## src/rtl/flow_led_ctrl.sv

```systemverilog
// LED pattern sequencer: prescaled step strobe driving rotate, bounce and fill-bar patterns.
// state | meaning
// UP    | bounce LED moving toward bit LED_NUM-1 (also the idle value in other modes)
// DOWN  | bounce LED moving toward bit 0
module flow_led_ctrl #(
    parameter  int LED_NUM     = 4,
    parameter  int STEP_CYCLES = 10_000_000,
    localparam int CNT_W       = $clog2(STEP_CYCLES)
) (
    input  logic               sys_clk,
    input  logic               sys_rst_n,
    input  logic               en,
    input  logic               clr,
    input  logic [1:0]         mode,
    input  logic [1:0]         speed,
    output logic [LED_NUM-1:0] led,
    output logic               step_pulse
);

    typedef enum logic {
        DIR_UP   = 1'b0,
        DIR_DOWN = 1'b1
    } dir_t;

    localparam logic [1:0]         MODE_FILL = 2'b11;
    localparam logic [LED_NUM-1:0] LED_ONE   = {{(LED_NUM-1){1'b0}}, 1'b1};

    logic [CNT_W-1:0]   r_cnt;
    logic [LED_NUM-1:0] r_led;
    dir_t               r_dir;
    logic [1:0]         r_mode_q;
    logic               r_step_pulse;

    logic [CNT_W-1:0]   w_cnt_nxt;
    logic [LED_NUM-1:0] w_led_nxt;
    dir_t               w_dir_nxt;
    logic [1:0]         w_mode_nxt;
    logic               w_pulse_nxt;

    logic [31:0]        w_period;
    logic               w_tick;
    logic               w_onehot;
    logic               w_thermo;
    logic               w_full;
    logic [LED_NUM-1:0] w_adv_led;
    dir_t               w_adv_dir;
    logic [LED_NUM-1:0] w_init_led;

    // >= rather than == so a mid-count speed increase ticks at once instead of wrapping
    assign w_period   = 32'(STEP_CYCLES) >> speed;
    assign w_tick     = en && (32'(r_cnt) >= (w_period - 32'd1));

    assign w_onehot   = (r_led != '0) && ((r_led & (r_led - 1'b1)) == '0);
    assign w_thermo   = (r_led & (r_led + 1'b1)) == '0;
    assign w_full     = &r_led;
    assign w_init_led = (mode == MODE_FILL) ? '0 : LED_ONE;

    always_ff @(posedge sys_clk or negedge sys_rst_n) begin
        if (!sys_rst_n) begin
            r_cnt        <= '0;
            r_led        <= LED_ONE;
            r_dir        <= DIR_UP;
            r_mode_q     <= 2'b00;
            r_step_pulse <= 1'b0;
        end else begin
            r_cnt        <= w_cnt_nxt;
            r_led        <= w_led_nxt;
            r_dir        <= w_dir_nxt;
            r_mode_q     <= w_mode_nxt;
            r_step_pulse <= w_pulse_nxt;
        end
    end

    // One step of the latched mode; illegal patterns fall back to the mode's initial value.
    always_comb begin
        w_adv_led = LED_ONE;
        w_adv_dir = DIR_UP;
        case (r_mode_q)
            2'b00: begin
                if (w_onehot) w_adv_led = {r_led[LED_NUM-2:0], r_led[LED_NUM-1]};
            end
            2'b01: begin
                if (w_onehot) w_adv_led = {r_led[0], r_led[LED_NUM-1:1]};
            end
            2'b10: begin
                if (w_onehot) begin
                    if (r_dir == DIR_UP) begin
                        if (r_led[LED_NUM-1]) begin
                            w_adv_led = r_led >> 1;
                            w_adv_dir = DIR_DOWN;
                        end else begin
                            w_adv_led = r_led << 1;
                            w_adv_dir = DIR_UP;
                        end
                    end else begin
                        if (r_led[0]) begin
                            w_adv_led = r_led << 1;
                            w_adv_dir = DIR_UP;
                        end else begin
                            w_adv_led = r_led >> 1;
                            w_adv_dir = DIR_DOWN;
                        end
                    end
                end
            end
            default: begin
                if (!w_thermo || w_full) w_adv_led = '0;
                else                     w_adv_led = {r_led[LED_NUM-2:0], 1'b1};
            end
        endcase
    end

    always_comb begin
        w_cnt_nxt   = r_cnt;
        w_led_nxt   = r_led;
        w_dir_nxt   = r_dir;
        w_mode_nxt  = r_mode_q;
        w_pulse_nxt = 1'b0;
        if (clr) begin
            w_cnt_nxt  = '0;
            w_mode_nxt = mode;
            w_dir_nxt  = DIR_UP;
            w_led_nxt  = w_init_led;
        end else if (w_tick) begin
            w_cnt_nxt   = '0;
            w_pulse_nxt = 1'b1;
            // a mode change spends its step loading the new start pattern
            if (mode != r_mode_q) begin
                w_mode_nxt = mode;
                w_dir_nxt  = DIR_UP;
                w_led_nxt  = w_init_led;
            end else begin
                w_dir_nxt  = w_adv_dir;
                w_led_nxt  = w_adv_led;
            end
        end else if (en) begin
            w_cnt_nxt = r_cnt + 1'b1;
        end
    end

    always_comb begin
        led        = r_led;
        step_pulse = r_step_pulse;
    end

endmodule

```

## config.mk

```make
export PLATFORM = ihp-sg13g2
export DESIGN_NAME = flow_led_ctrl
export DESIGN_NICKNAME = d
export VERILOG_FILES = /design/src/rtl/flow_led_ctrl.sv
export SDC_FILE = /design/constraint.sdc
export NUM_CORES = 1
export LEC_CHECK = 0
export BUFFER_PORTS_ARGS = -buffer_cell sg13g2_buf_2
export CORE_UTILIZATION = 45
export DETAILED_ROUTE_END_ITERATION = 7
export SYNTH_ARGS = -nofsm -noshare
export SYNTH_HDL_FRONTEND = slang
export SYNTH_SLANG_ARGS = --single-unit
```

## constraint.sdc

```tcl
create_clock -name sys_clk -period 1.4 [get_ports sys_clk]
set_input_delay 0.14 -clock sys_clk [delete_from_list [all_inputs] [get_ports sys_clk]]
set_output_delay 0.14 -clock sys_clk [all_outputs]
set_load 0.02 [all_outputs]
```

==> results.md, run 1 <==
* Well Taps at 0
* Share of cells above drive strength 1 at 20.58%
* Largest net degree at the start of global routing at 9
* Worst Tran Pin Value at 0.2685 ns
* Hold path start: clr
* Slowest CP cell: dfrbpq_2
* Pwr Density at 395.3 nW/um2
* Critical path, cell by cell: o21ai_1, a221oi_1, nor3_1, nand3_1, a221oi_1, buf_2, a21oi_2, buf_2, buf_8, nor2_2
* Tcrit/Tclk final at 100.1%
* Initial antenna violation count at 0
* First-pass GRT wire length at 13000 um
* Crit path max-delay family: compound AO/OA/AOI/OAI gates
* First-pass DRT Iterations at 4
* Layout net count at 389
* Commonest non-fill, non-tap cells in the layout: buf_1 (66), nor2_1 (28), o21ai_1 (23)
* Worst-path fanout max at 4
* PortBufs at 12
* Setup CP Type: reg2reg
* Initial detailed-routing violation count at 192
* MaxCap Viol Count at 0
* Worst skew pair latency at 0.22 ns
* Required time worst endpoint at 1.50 ns
* Synth Instances at 290
* Area of the core at 9027 um2
* Violated checks: setup timing
* Register area share after synthesis at 37.68%
* Dpl cells at 359
* Drt via density at 5.918
* Max IR drop VDD at 4647 uV
* ANT nets after route at 0
* Max-fanout violation count at 0
* Num rows at 25
* Endpoint type of the worst setup path: flop
* CP startpoint: r_cnt[21]
* Netlist cell types at 33
* Initial cell density of the core at 46.09%
* CTS Sinks at 32
* DR WL/cell at 20.98 um
* R2r startpoint: r_cnt[21]
* Warnings, synthesis at 1
* Max Fclk at 713.8 MHz
* Setup violators final at 1
* FF+latch count, synth at 32
* Max Slew Vio Count at 0
* CP Launch Type: flop
* Hold Fails Final Rpt at 0
* Post-DP HPWL at 6002 um
* Non-filler cells in the finished layout at 379
* Area grow syn2layout at 22.29%
* CTS tree: built
* Slew headroom at 89.29%
* Clk buf depth at 2
* Pleak at 268.8 nW
* Crit path time final at 1.401 ns
* Outcome: finished with violations
* Finished Core Util at 56.36%
* Total track usage at 6.553%
* Post-synthesis cell area at 4160 um2
* Io pins at 13
* Final WS setup at -0.0008930 ns
* Hold Path Class: in2reg
* # diodes at 0
* Vias at 2243
* CTS Buf Count at 9
* Placer Congestion at 0.4531
* Max stage delay on crit path at 0.21 ns
* DRC violations left at 0
* Worst path bufs/invs at 3
* Die X at 131.2 um
* Commonest non-fill, non-tap cell in the layout: buf_1
* Clock Skew at 0.002588 ns
* Worst-path clk slew at 0.04 ns
* Grt total ovfl at 0
* Die ar. at 17200 um2
* Number of global-route vias before repair at 2310
* RSZ-0062 raised after global routing: true
* CTS H-tree lvls at 3
* Avg Cell Area, Syn at 14.35 um2
* Final WL at 7951 um
* Syn Nets at 298
* Die height at 131.2 um
* Root buf cell: buf_4
* Arrival time of the worst setup path at 1.50 ns
==> state kept, by name, summed over array words and instances, names as in the netlist <==
register    count
r_cnt          24
led             4
r_mode_q        2
r_dir           1
step_pulse      1
==> stage by stage <==
| step | worst slack (ns) | total power, mW | TNS [ns] | instance area, um2 | hold WS (ns) |
|---|---|---|---|---|---|
| floorplan | 0.01702 | 1.473 | 0 | 4160 | 0.1986 |
| global placement | -0.1019 | 1.558 | -2.118 | 4685 | 0.2970 |
| finish | -0.0008930 | 2.011 | -0.0008930 | 5088 | 0.07450 |
| detailed placement | -0.1053 | 1.564 | -1.976 | 4685 | 0.3061 |
| global route | -0.1291 | 2.091 | -2.844 | 5088 | 0.05384 |
| CTS | -0.01174 | 2.011 | -0.01174 | 4873 | 0.06624 |
==> repair_timing <==
item / 4_1_cts / 5_1_grt
hold buffers: 0 / 0
hold endpoints to repair: 0 / 0
pin swaps: 6 / 24
gates resized for setup: 9 / 34
setup buffers: 4 / 7
endpoints found under the setup margin: 24 / 31
==> metal layers <==
layer / global-route usage [%] / wire (um)
Metal2: 17.42 / 4557
Metal3: 9.790 / 3147
Metal5: 0 / 5
Metal4: 0 / 241
==> logic make-up after synthesis <==
family / count (synthesis) / share of synthesized area, %
and+or+nand+nor: 138 / 29.13
DFF: 32 / 37.68
muxes: 5 / 2.181
xor gates and xnor gates: 27 / 9.420
AOI/OAI and AO/OA: 55 / 14.08
buffers and inverters: 33 / 7.501
==> worst paths after layout <==
path	endpoint	slack, ns	cells after the start
max	r_cnt[22]	-0.0009	10
min	step_pulse	0.07	2
max in group asynchronous	r_cnt[14]	0.94	2
max reg2reg	r_cnt[22]	-0.0009	10
min in group asynchronous	r_mode_q[0]	0.16	1
min reg2reg	r_cnt[6]	0.39	2
==> cell usage after synthesis <==
library cell / n / share of area [%]
inv_1: 16 / 2.1
nand2_1: 21 / 3.7
nor4_2: 1 / 0.52
xor2_1: 10 / 3.5
or2_1: 2 / 0.44
buf_4: 4 / 1.4
nand3b_1: 4 / 1.2
buf_2: 4 / 0.87
a21oi_2: 1 / 0.35
nand2b_1: 7 / 1.5
or3_1: 2 / 0.61
nand4_1: 5 / 1.3
o21ai_1: 23 / 5.0
a21o_1: 6 / 1.8
dfrbpq_1: 32 / 38
a21oi_1: 10 / 2.2
nor2b_1: 5 / 1.1
or2_2: 1 / 0.26
nor3_1: 16 / 3.5
nor4_1: 6 / 1.6
nand3_1: 12 / 2.6
buf_8: 4 / 2.3
and4_1: 1 / 0.35
or4_1: 2 / 0.70
a221oi_1: 9 / 3.1
xnor2_1: 17 / 5.9
and2_1: 7 / 1.5
nor2_2: 1 / 0.26
a22oi_1: 6 / 1.6
buf_1: 5 / 0.87
and3_1: 1 / 0.31
mux2_1: 5 / 2.2
nor2_1: 44 / 7.7
==> report_power, final <==
group,switching [mW],internal [mW]
Clock,0.210,0.234
Sequential,0.0180,1.28
Combinational,0.145,0.123
Total,0.373,1.64
==> cell type report <==
cell class	count	area, um2
fillers	529	3939
multi-input cells	225	2377
flip-flops and latches	32	1589
repair buffers	97	901.8
clock buffers	9	130.6
inverters	16	88.91
Note: power is estimated with default switching activity, not from simulation.
==> run 2: changes to the inputs <==
--- a/config.mk
+++ b/config.mk
@@ -8,6 +8,7 @@
 export BUFFER_PORTS_ARGS = -buffer_cell sg13g2_buf_2
 export CORE_UTILIZATION = 45
 export DETAILED_ROUTE_END_ITERATION = 7
+export SETUP_SLACK_MARGIN = 0.15
 export SYNTH_ARGS = -nofsm -noshare
 export SYNTH_HDL_FRONTEND = slang
 export SYNTH_SLANG_ARGS = --single-unit
==> constraint.sdc (replaced) <==
create_clock -name sys_clk -period 1.3 [get_ports sys_clk]
set_input_delay 0.13 -clock sys_clk [delete_from_list [all_inputs] [get_ports sys_clk]]
set_output_delay 0.13 -clock sys_clk [all_outputs]
set_load 0.02 [all_outputs]
==> results.md, run 2 (synthesis gave the netlist of run 1 again) <==
* Outcome: finished with violations
* Violated checks: setup timing
* Worst-path fanout max at 7 (+3)
* PortBufs at 12 (unchanged)
* Initial antenna violation count at 0 (unchanged)
* Pre-CTS setup slack at -0.2442 ns (-0.1388 ns)
* CTS Buf Count at 9 (unchanged)
* Crit. path cell count at 9 (-1)
* Critical path, cell by cell: and2_1, a22oi_1, a21o_1, a221oi_1, a221oi_1, buf_2, a21oi_2, buf_8, mux2_1
* Metal2 wire length at 4507 um (-1.1%)
* Drt via density at 5.698 (-3.7%)
* Max Fclk at 718.0 MHz (+0.58%)
* CP Launch Type: flop
* Max reg flops at 24 (unchanged)
* Final WL at 7710 um (-3.0%)
* CTS tree: built
* Metal3 wire length at 2987 um (-5.1%)
* Die X at 131.2 um (unchanged)
* Slew headroom at 90.85% (+1.6 points)
* Number of global-route vias before repair at 2333 (+1.0%)
* Register area at 1582 um2 (-0.46%)
* Layout net count at 414 (+6.4%)
* Pwr Density at 420.0 nW/um2 (+6.3%)
* RSZ-0062 raised after global routing: true
* Arrival time of the worst setup path at 1.50 ns (about the same)
* Area of the core at 9027 um2 (unchanged)
* Slowest CP cell: dfrbpq_2
* Root buf cell: buf_4
* MaxCap Viol Count at 0 (unchanged)
* Initial cell density of the core at 46.09% (unchanged)
* FILL cells at 501 (-5.3%)
* Worst-path clk slew at 0.04 ns (about the same)
* # diodes at 0 (unchanged)
* Well Taps at 0 (unchanged)
* Io pins at 13 (unchanged)
* Crit path max-delay family: compound AO/OA/AOI/OAI gates
* Tcrit/Tclk final at 107.1% (+7.1 points)
* First-pass DRT Iterations at 4 (unchanged)
* CTS Sinks at 32 (unchanged)
* Max-fanout violation count at 0 (unchanged)
* Max stage delay on crit path at 0.23 ns (+0.02 ns)
* Pleak at 254.7 nW (-5.3%)
* CTS H-tree lvls at 3 (unchanged)
* Commonest non-fill, non-tap cells in the layout: buf_1 (97), nor2_2 (24), dfrbpq_1 (24)
* First-pass GRT wire length at 13080 um (+0.61%)
* Setup TNS at -1.471 ns (-1.470 ns)
* Die height at 131.2 um (unchanged)
* Total track usage at 6.482% (-0.071 points)
* Setup violators final at 29 (+28)
* Share of cells above drive strength 1 at 20.19% (-0.39 points)
* Power, Total at 2.263 mW (+13%)
* ANT nets after route at 0 (unchanged)
* Worst skew pair latency at 0.22 ns (about the same)
* Hold Fails Final Rpt at 0 (unchanged)
* Worst path bufs/invs at 2 (-1)
* Initial detailed-routing violation count at 128 (-33%)
* Clk buf depth at 2 (unchanged)
* Hold Path Class: in2reg
* Crit path time final at 1.393 ns (-0.008081 ns)
* DRC violations left at 0 (unchanged)
* Required time worst endpoint at 1.41 ns (-0.09 ns)
* DR WL/cell at 18.76 um (-11%)
* Clock Skew at 0.004821 ns (+0.002233 ns)
* Area grow syn2layout at 29.52%
* Commonest non-fill, non-tap cell in the layout: buf_1
* Num rows at 25 (unchanged)
* Largest Register: r_cnt
* Post-DP HPWL at 6001 um (about the same)
* Vias at 2342 (+4.4%)
* Final WS setup at -0.09281 ns (-0.09192 ns)
* Die ar. at 17200 um2 (unchanged)
* Placer Congestion at 0.4425 (-2.3%)
* Grt total ovfl at 0 (unchanged)
* Max Slew Vio Count at 0 (unchanged)
* Hold Path Cell Cnt at 2 (unchanged)
* Multi-input logic area at 2411 um2 (+1.5%)
* Worst Tran Pin Value at 0.2293 ns (-0.03915 ns)
* Reg2reg path depth at 9 (-1)
* Largest net degree at the start of global routing at 9 (unchanged)
* Metal4 Routed Length at 214 um (-11%)
* Max IR drop VDD at 4485 uV (-3.5%)
* Most frequent CP cell: a221oi_1
* Endpoint type of the worst setup path: flop
* Setup CP Type: reg2reg
## run 2: cell type report
type                       instances  share of cell area (%)
clock buffer                      16                   3.367
sequential                        32                   29.36
multi-input combinational        225                   44.75
inverter                          16                   1.650
timing repair buffer             122                   20.88
## run 2: final timing paths
check	startpoint	endpoint	slack, ns
setup reg to reg	r_cnt[12]	r_mode_q[1]	-0.09
min in group asynchronous	sys_rst_n	step_pulse	0.14
max in group asynchronous	sys_rst_n	r_cnt[13]	0.86
setup / recovery	r_cnt[12]	r_mode_q[1]	-0.09
hold / removal	clr	step_pulse	0.06
hold reg to reg	r_dir	r_dir	0.40
## run 2: metrics by stage
step	hold WS, ns	utilization [%]	instance area [um2]	cells
6_report	0.05553	59.70	5389	411
5_1_grt	0.04265	59.70	5389	411
4_1_cts	0.05107	58.25	5258	404
3_5_place_dp	0.2842	55.16	4979	383
3_3_place_gp	0.2782	55.16	4979	383
2_1_floorplan	0.1886	-	4393	290
## run 2: worst reg2reg max path, delay by kind of cell (launching register included)
kind                   cells  stage delay (ns)
AND/OR/NAND/NOR            1             0.10
flip-flops                 1             0.23
multiplexers               1             0.16
buffers and inverters      2             0.24
AO/OA/AOI/OAI              5             0.56
## run 2: where the power goes
part,switching [mW],internal [mW],total (mW)
sequential,0.0276,1.38,1.41
combinational,0.154,0.149,0.303
clock,0.238,0.313,0.551
total,0.420,1.84,2.26
## run 2: per-layer routing
metal | share of wire (%) | vias to the layer above | global-route usage (%)
Metal1 | - | 1265 | -
Metal2 | 58 | 1026 | 17.96
Metal3 | 39 | 49 | 9.137
Metal4 | 2.8 | 2 | 0
Metal5 | 0 | - | 0
## run 2: repair_timing
action,in CTS,in global routing
hold buffers,0,0
setup buffers,5,7
gates resized for setup,11,8
pin swaps,14,10
endpoints found under the setup margin,32,32
==> run 3: changes to the inputs <==
--- a/config.mk
+++ b/config.mk
@@ -5,9 +5,10 @@
 export SDC_FILE = /design/constraint.sdc
 export NUM_CORES = 1
 export LEC_CHECK = 0
-export BUFFER_PORTS_ARGS = -buffer_cell sg13g2_buf_2
+export CORE_MARGIN = 17
 export CORE_UTILIZATION = 45
 export DETAILED_ROUTE_END_ITERATION = 7
+export DONT_BUFFER_PORTS = 1
 export SETUP_SLACK_MARGIN = 0.15
 export SYNTH_ARGS = -nofsm -noshare
 export SYNTH_HDL_FRONTEND = slang
==> results.md, run 3 (synthesis gave the netlist of run 1 again) <==
* CP Launch Type: flop
* Max IR drop VDD at 3942 uV (-12%)
* Pleak at 248.5 nW (-2.4%)
* Crit path max-delay family: compound AO/OA/AOI/OAI gates
* Placer Congestion at 0.4474 (+1.1%)
* Initial cell density of the core at 48.01% (+1.9 points)
* Worst-path fanout max at 6 (-1)
* Worst Setup EP: r_mode_q[0]
* Layout net count at 385 (-7.0%)
* Initial detailed-routing violation count at 121 (-5.5%)
* DRC violations left at 0 (unchanged)
* Area of the core at 8666 um2 (-4.0%)
* Final WS setup at -0.1583 ns (-0.06545 ns)
* CP startpoint: r_cnt[15]
* Commonest non-fill, non-tap cell in the layout: buf_1
* Pwr Density at 433.6 nW/um2 (+3.2%)
* Clk buf depth at 2 (unchanged)
* Arrival time of the worst setup path at 1.57 ns (+0.07 ns)
* CTS H-tree lvls at 3 (unchanged)
* Max Fclk at 685.7 MHz (-4.5%)
* Placed Area at 4663 um2 (-6.3%)
* FILL cells at 469 (-6.4%)
* First-pass DRT Iterations at 4 (unchanged)
* Drt via density at 5.819 (+2.1%)
* Final WL at 7773 um (+0.82%)
* Commonest non-fill, non-tap cells in the layout: buf_1 (76), o21ai_1 (23), nor2_2 (23)
* Slowest CP cell: dfrbpq_2
* Worst skew pair latency at 0.23 ns (about the same)
* Violated checks: fanout limit, setup timing
* Metal2 wire length at 4397 um (-2.4%)
* Worst-path clk slew at 0.04 ns (about the same)
* Critical path, cell by cell: nor2b_2, nand4_1, a21o_1, a221oi_1, a221oi_1, buf_2, a21oi_2, buf_8, mux2_1
* Max stage delay on crit path at 0.21 ns (-0.02 ns)
* RSZ-0062 raised after global routing: true
* Share of cells above drive strength 1 at 17.59% (-2.6 points)
* Reg2Reg Setup Slack at -0.16 ns (-0.07 ns)
* Largest Register: r_cnt
* Clock Skew at 0.006387 ns (+0.001566 ns)
* Required time worst endpoint at 1.41 ns (about the same)
* Worst Tran Pin Value at 0.2926 ns (+0.06328 ns)
* Max reg flops at 24 (unchanged)
* CTS Sinks at 32 (unchanged)
* CTS Buf Count at 9 (unchanged)
* Hold Path Class: in2reg
* Max Slew Vio Count at 0 (unchanged)
* Well Taps at 0 (unchanged)
* CTS tree: built
* Finished Cell Area at 5138 um2 (-4.6%)
* Die X at 130.2 um (-0.76%)
* Hold Fails Final Rpt at 0 (unchanged)
* Vias at 2217 (-5.3%)
* Number of global-route vias before repair at 2185 (-6.3%)
* Finished Core Util at 59.30% (-0.40 points)
* Die ar. at 16940 um2 (-1.5%)
* Initial antenna violation count at 0 (unchanged)
* Grt total ovfl at 0 (unchanged)
* First-pass GRT wire length at 12830 um (-1.9%)
* PortBufs at 0 (-12)
* Largest net degree at the start of global routing at 23 (+14)
* Crit path time final at 1.458 ns (+0.06545 ns)
* Setup violators final at 32 (+10%)
* # diodes at 0 (unchanged)
* Worst path bufs/invs at 2 (unchanged)
* Metal3 wire length at 3114 um (+4.3%)
* Outcome: finished with violations
* Io pins at 13 (unchanged)
* ANT nets after route at 0 (unchanged)
* Die height at 130.2 um (-0.76%)
* R2r startpoint: r_cnt[15]
* Tcrit/Tclk final at 112.2% (+5.0 points)
* Area grow syn2layout at 23.51%
* Crit. path cell count at 9 (unchanged)
* Post-DP HPWL at 5424 um (-9.6%)
* Register area at 1586 um2 (+0.23%)
* DR WL/cell at 20.40 um (+8.8%)
* Endpoint type of the worst setup path: flop
* Metal4 Routed Length at 260 um (+21%)
* Most frequent CP cell: a221oi_1
* Root buf cell: buf_4
* Num rows at 24 (-4.0%)
* Slew headroom at 88.33% (-2.5 points)
* Setup CP Type: reg2reg
* Reg2reg path depth at 9 (unchanged)
* Multi-input logic area at 2402 um2 (-0.38%)
* Total track usage at 6.629% (+0.15 points)
* R2R Path End: r_mode_q[0]
* MaxCap Viol Count at 0 (unchanged)
* Max-fanout violation count at 1 (+1)
-- run 3: per-stage QoR --
| step | hold slack (ns) | power (mW) | worst slack [ns] | instances | setup TNS [ns] |
|---|---|---|---|---|---|
| after CTS | 0.0008213 | 2.239 | -0.09212 | 377 | -1.867 |
| after global routing | 0.01664 | 2.318 | -0.2607 | 381 | -7.161 |
| after global placement | 0.1981 | 1.639 | -0.05069 | 349 | -0.8502 |
| final | 0.03470 | 2.228 | -0.1583 | 381 | -3.785 |
| after floorplan | 0.1886 | 1.615 | -0.01302 | 290 | -0.04136 |
| after detailed placement | 0.1919 | 1.643 | -0.09667 | 349 | -1.877 |
-- run 3: layer usage --
layer	GRT usage [%]	vias up	share of wire, %
Metal1	-	1207	-
Metal2	18.03	965	57
Metal3	9.567	45	40
Metal4	0.02753	0	3.3
Metal5	0	-	0
-- run 3: area by class of cell --
cell class | count | area share, %
multi-input combinational | 225 | 46.75
inverter | 16 | 1.730
timing repair buffer | 93 | 17.27
sequential | 32 | 30.86
clock buffer | 15 | 3.390
-- run 3: worst min-delay path by stage --
| stage | slack [ns] | to | from | depth (start not counted) |
|---|---|---|---|---|
| floorplan | 0.19 | r_cnt[0] | clr | 1 |
| global placement | 0.20 | r_cnt[0] | clr | 1 |
| detailed placement | 0.19 | r_cnt[0] | clr | 1 |
| CTS | 0.0008 | r_dir | sys_rst_n | 0 |
| global route | 0.02 | r_mode_q[1] | mode[1] | 1 |
| finish | 0.03 | r_mode_q[1] | mode[1] | 1 |
-- run 3: where the power goes --
part           switching, mW  internal (mW)
combinational          0.138          0.129
clock                  0.250          0.305
sequential            0.0259           1.38
total                  0.413           1.81
-- run 3: what timing repair did --
action | CTS | global route
hold buffers | 7 | 1
hold endpoints to repair | 6 | 10
setup endpoints to repair | 32 | 32
pin swaps | 2 | 6
setup buffers | 6 | 3
resized for setup | 12 | 6
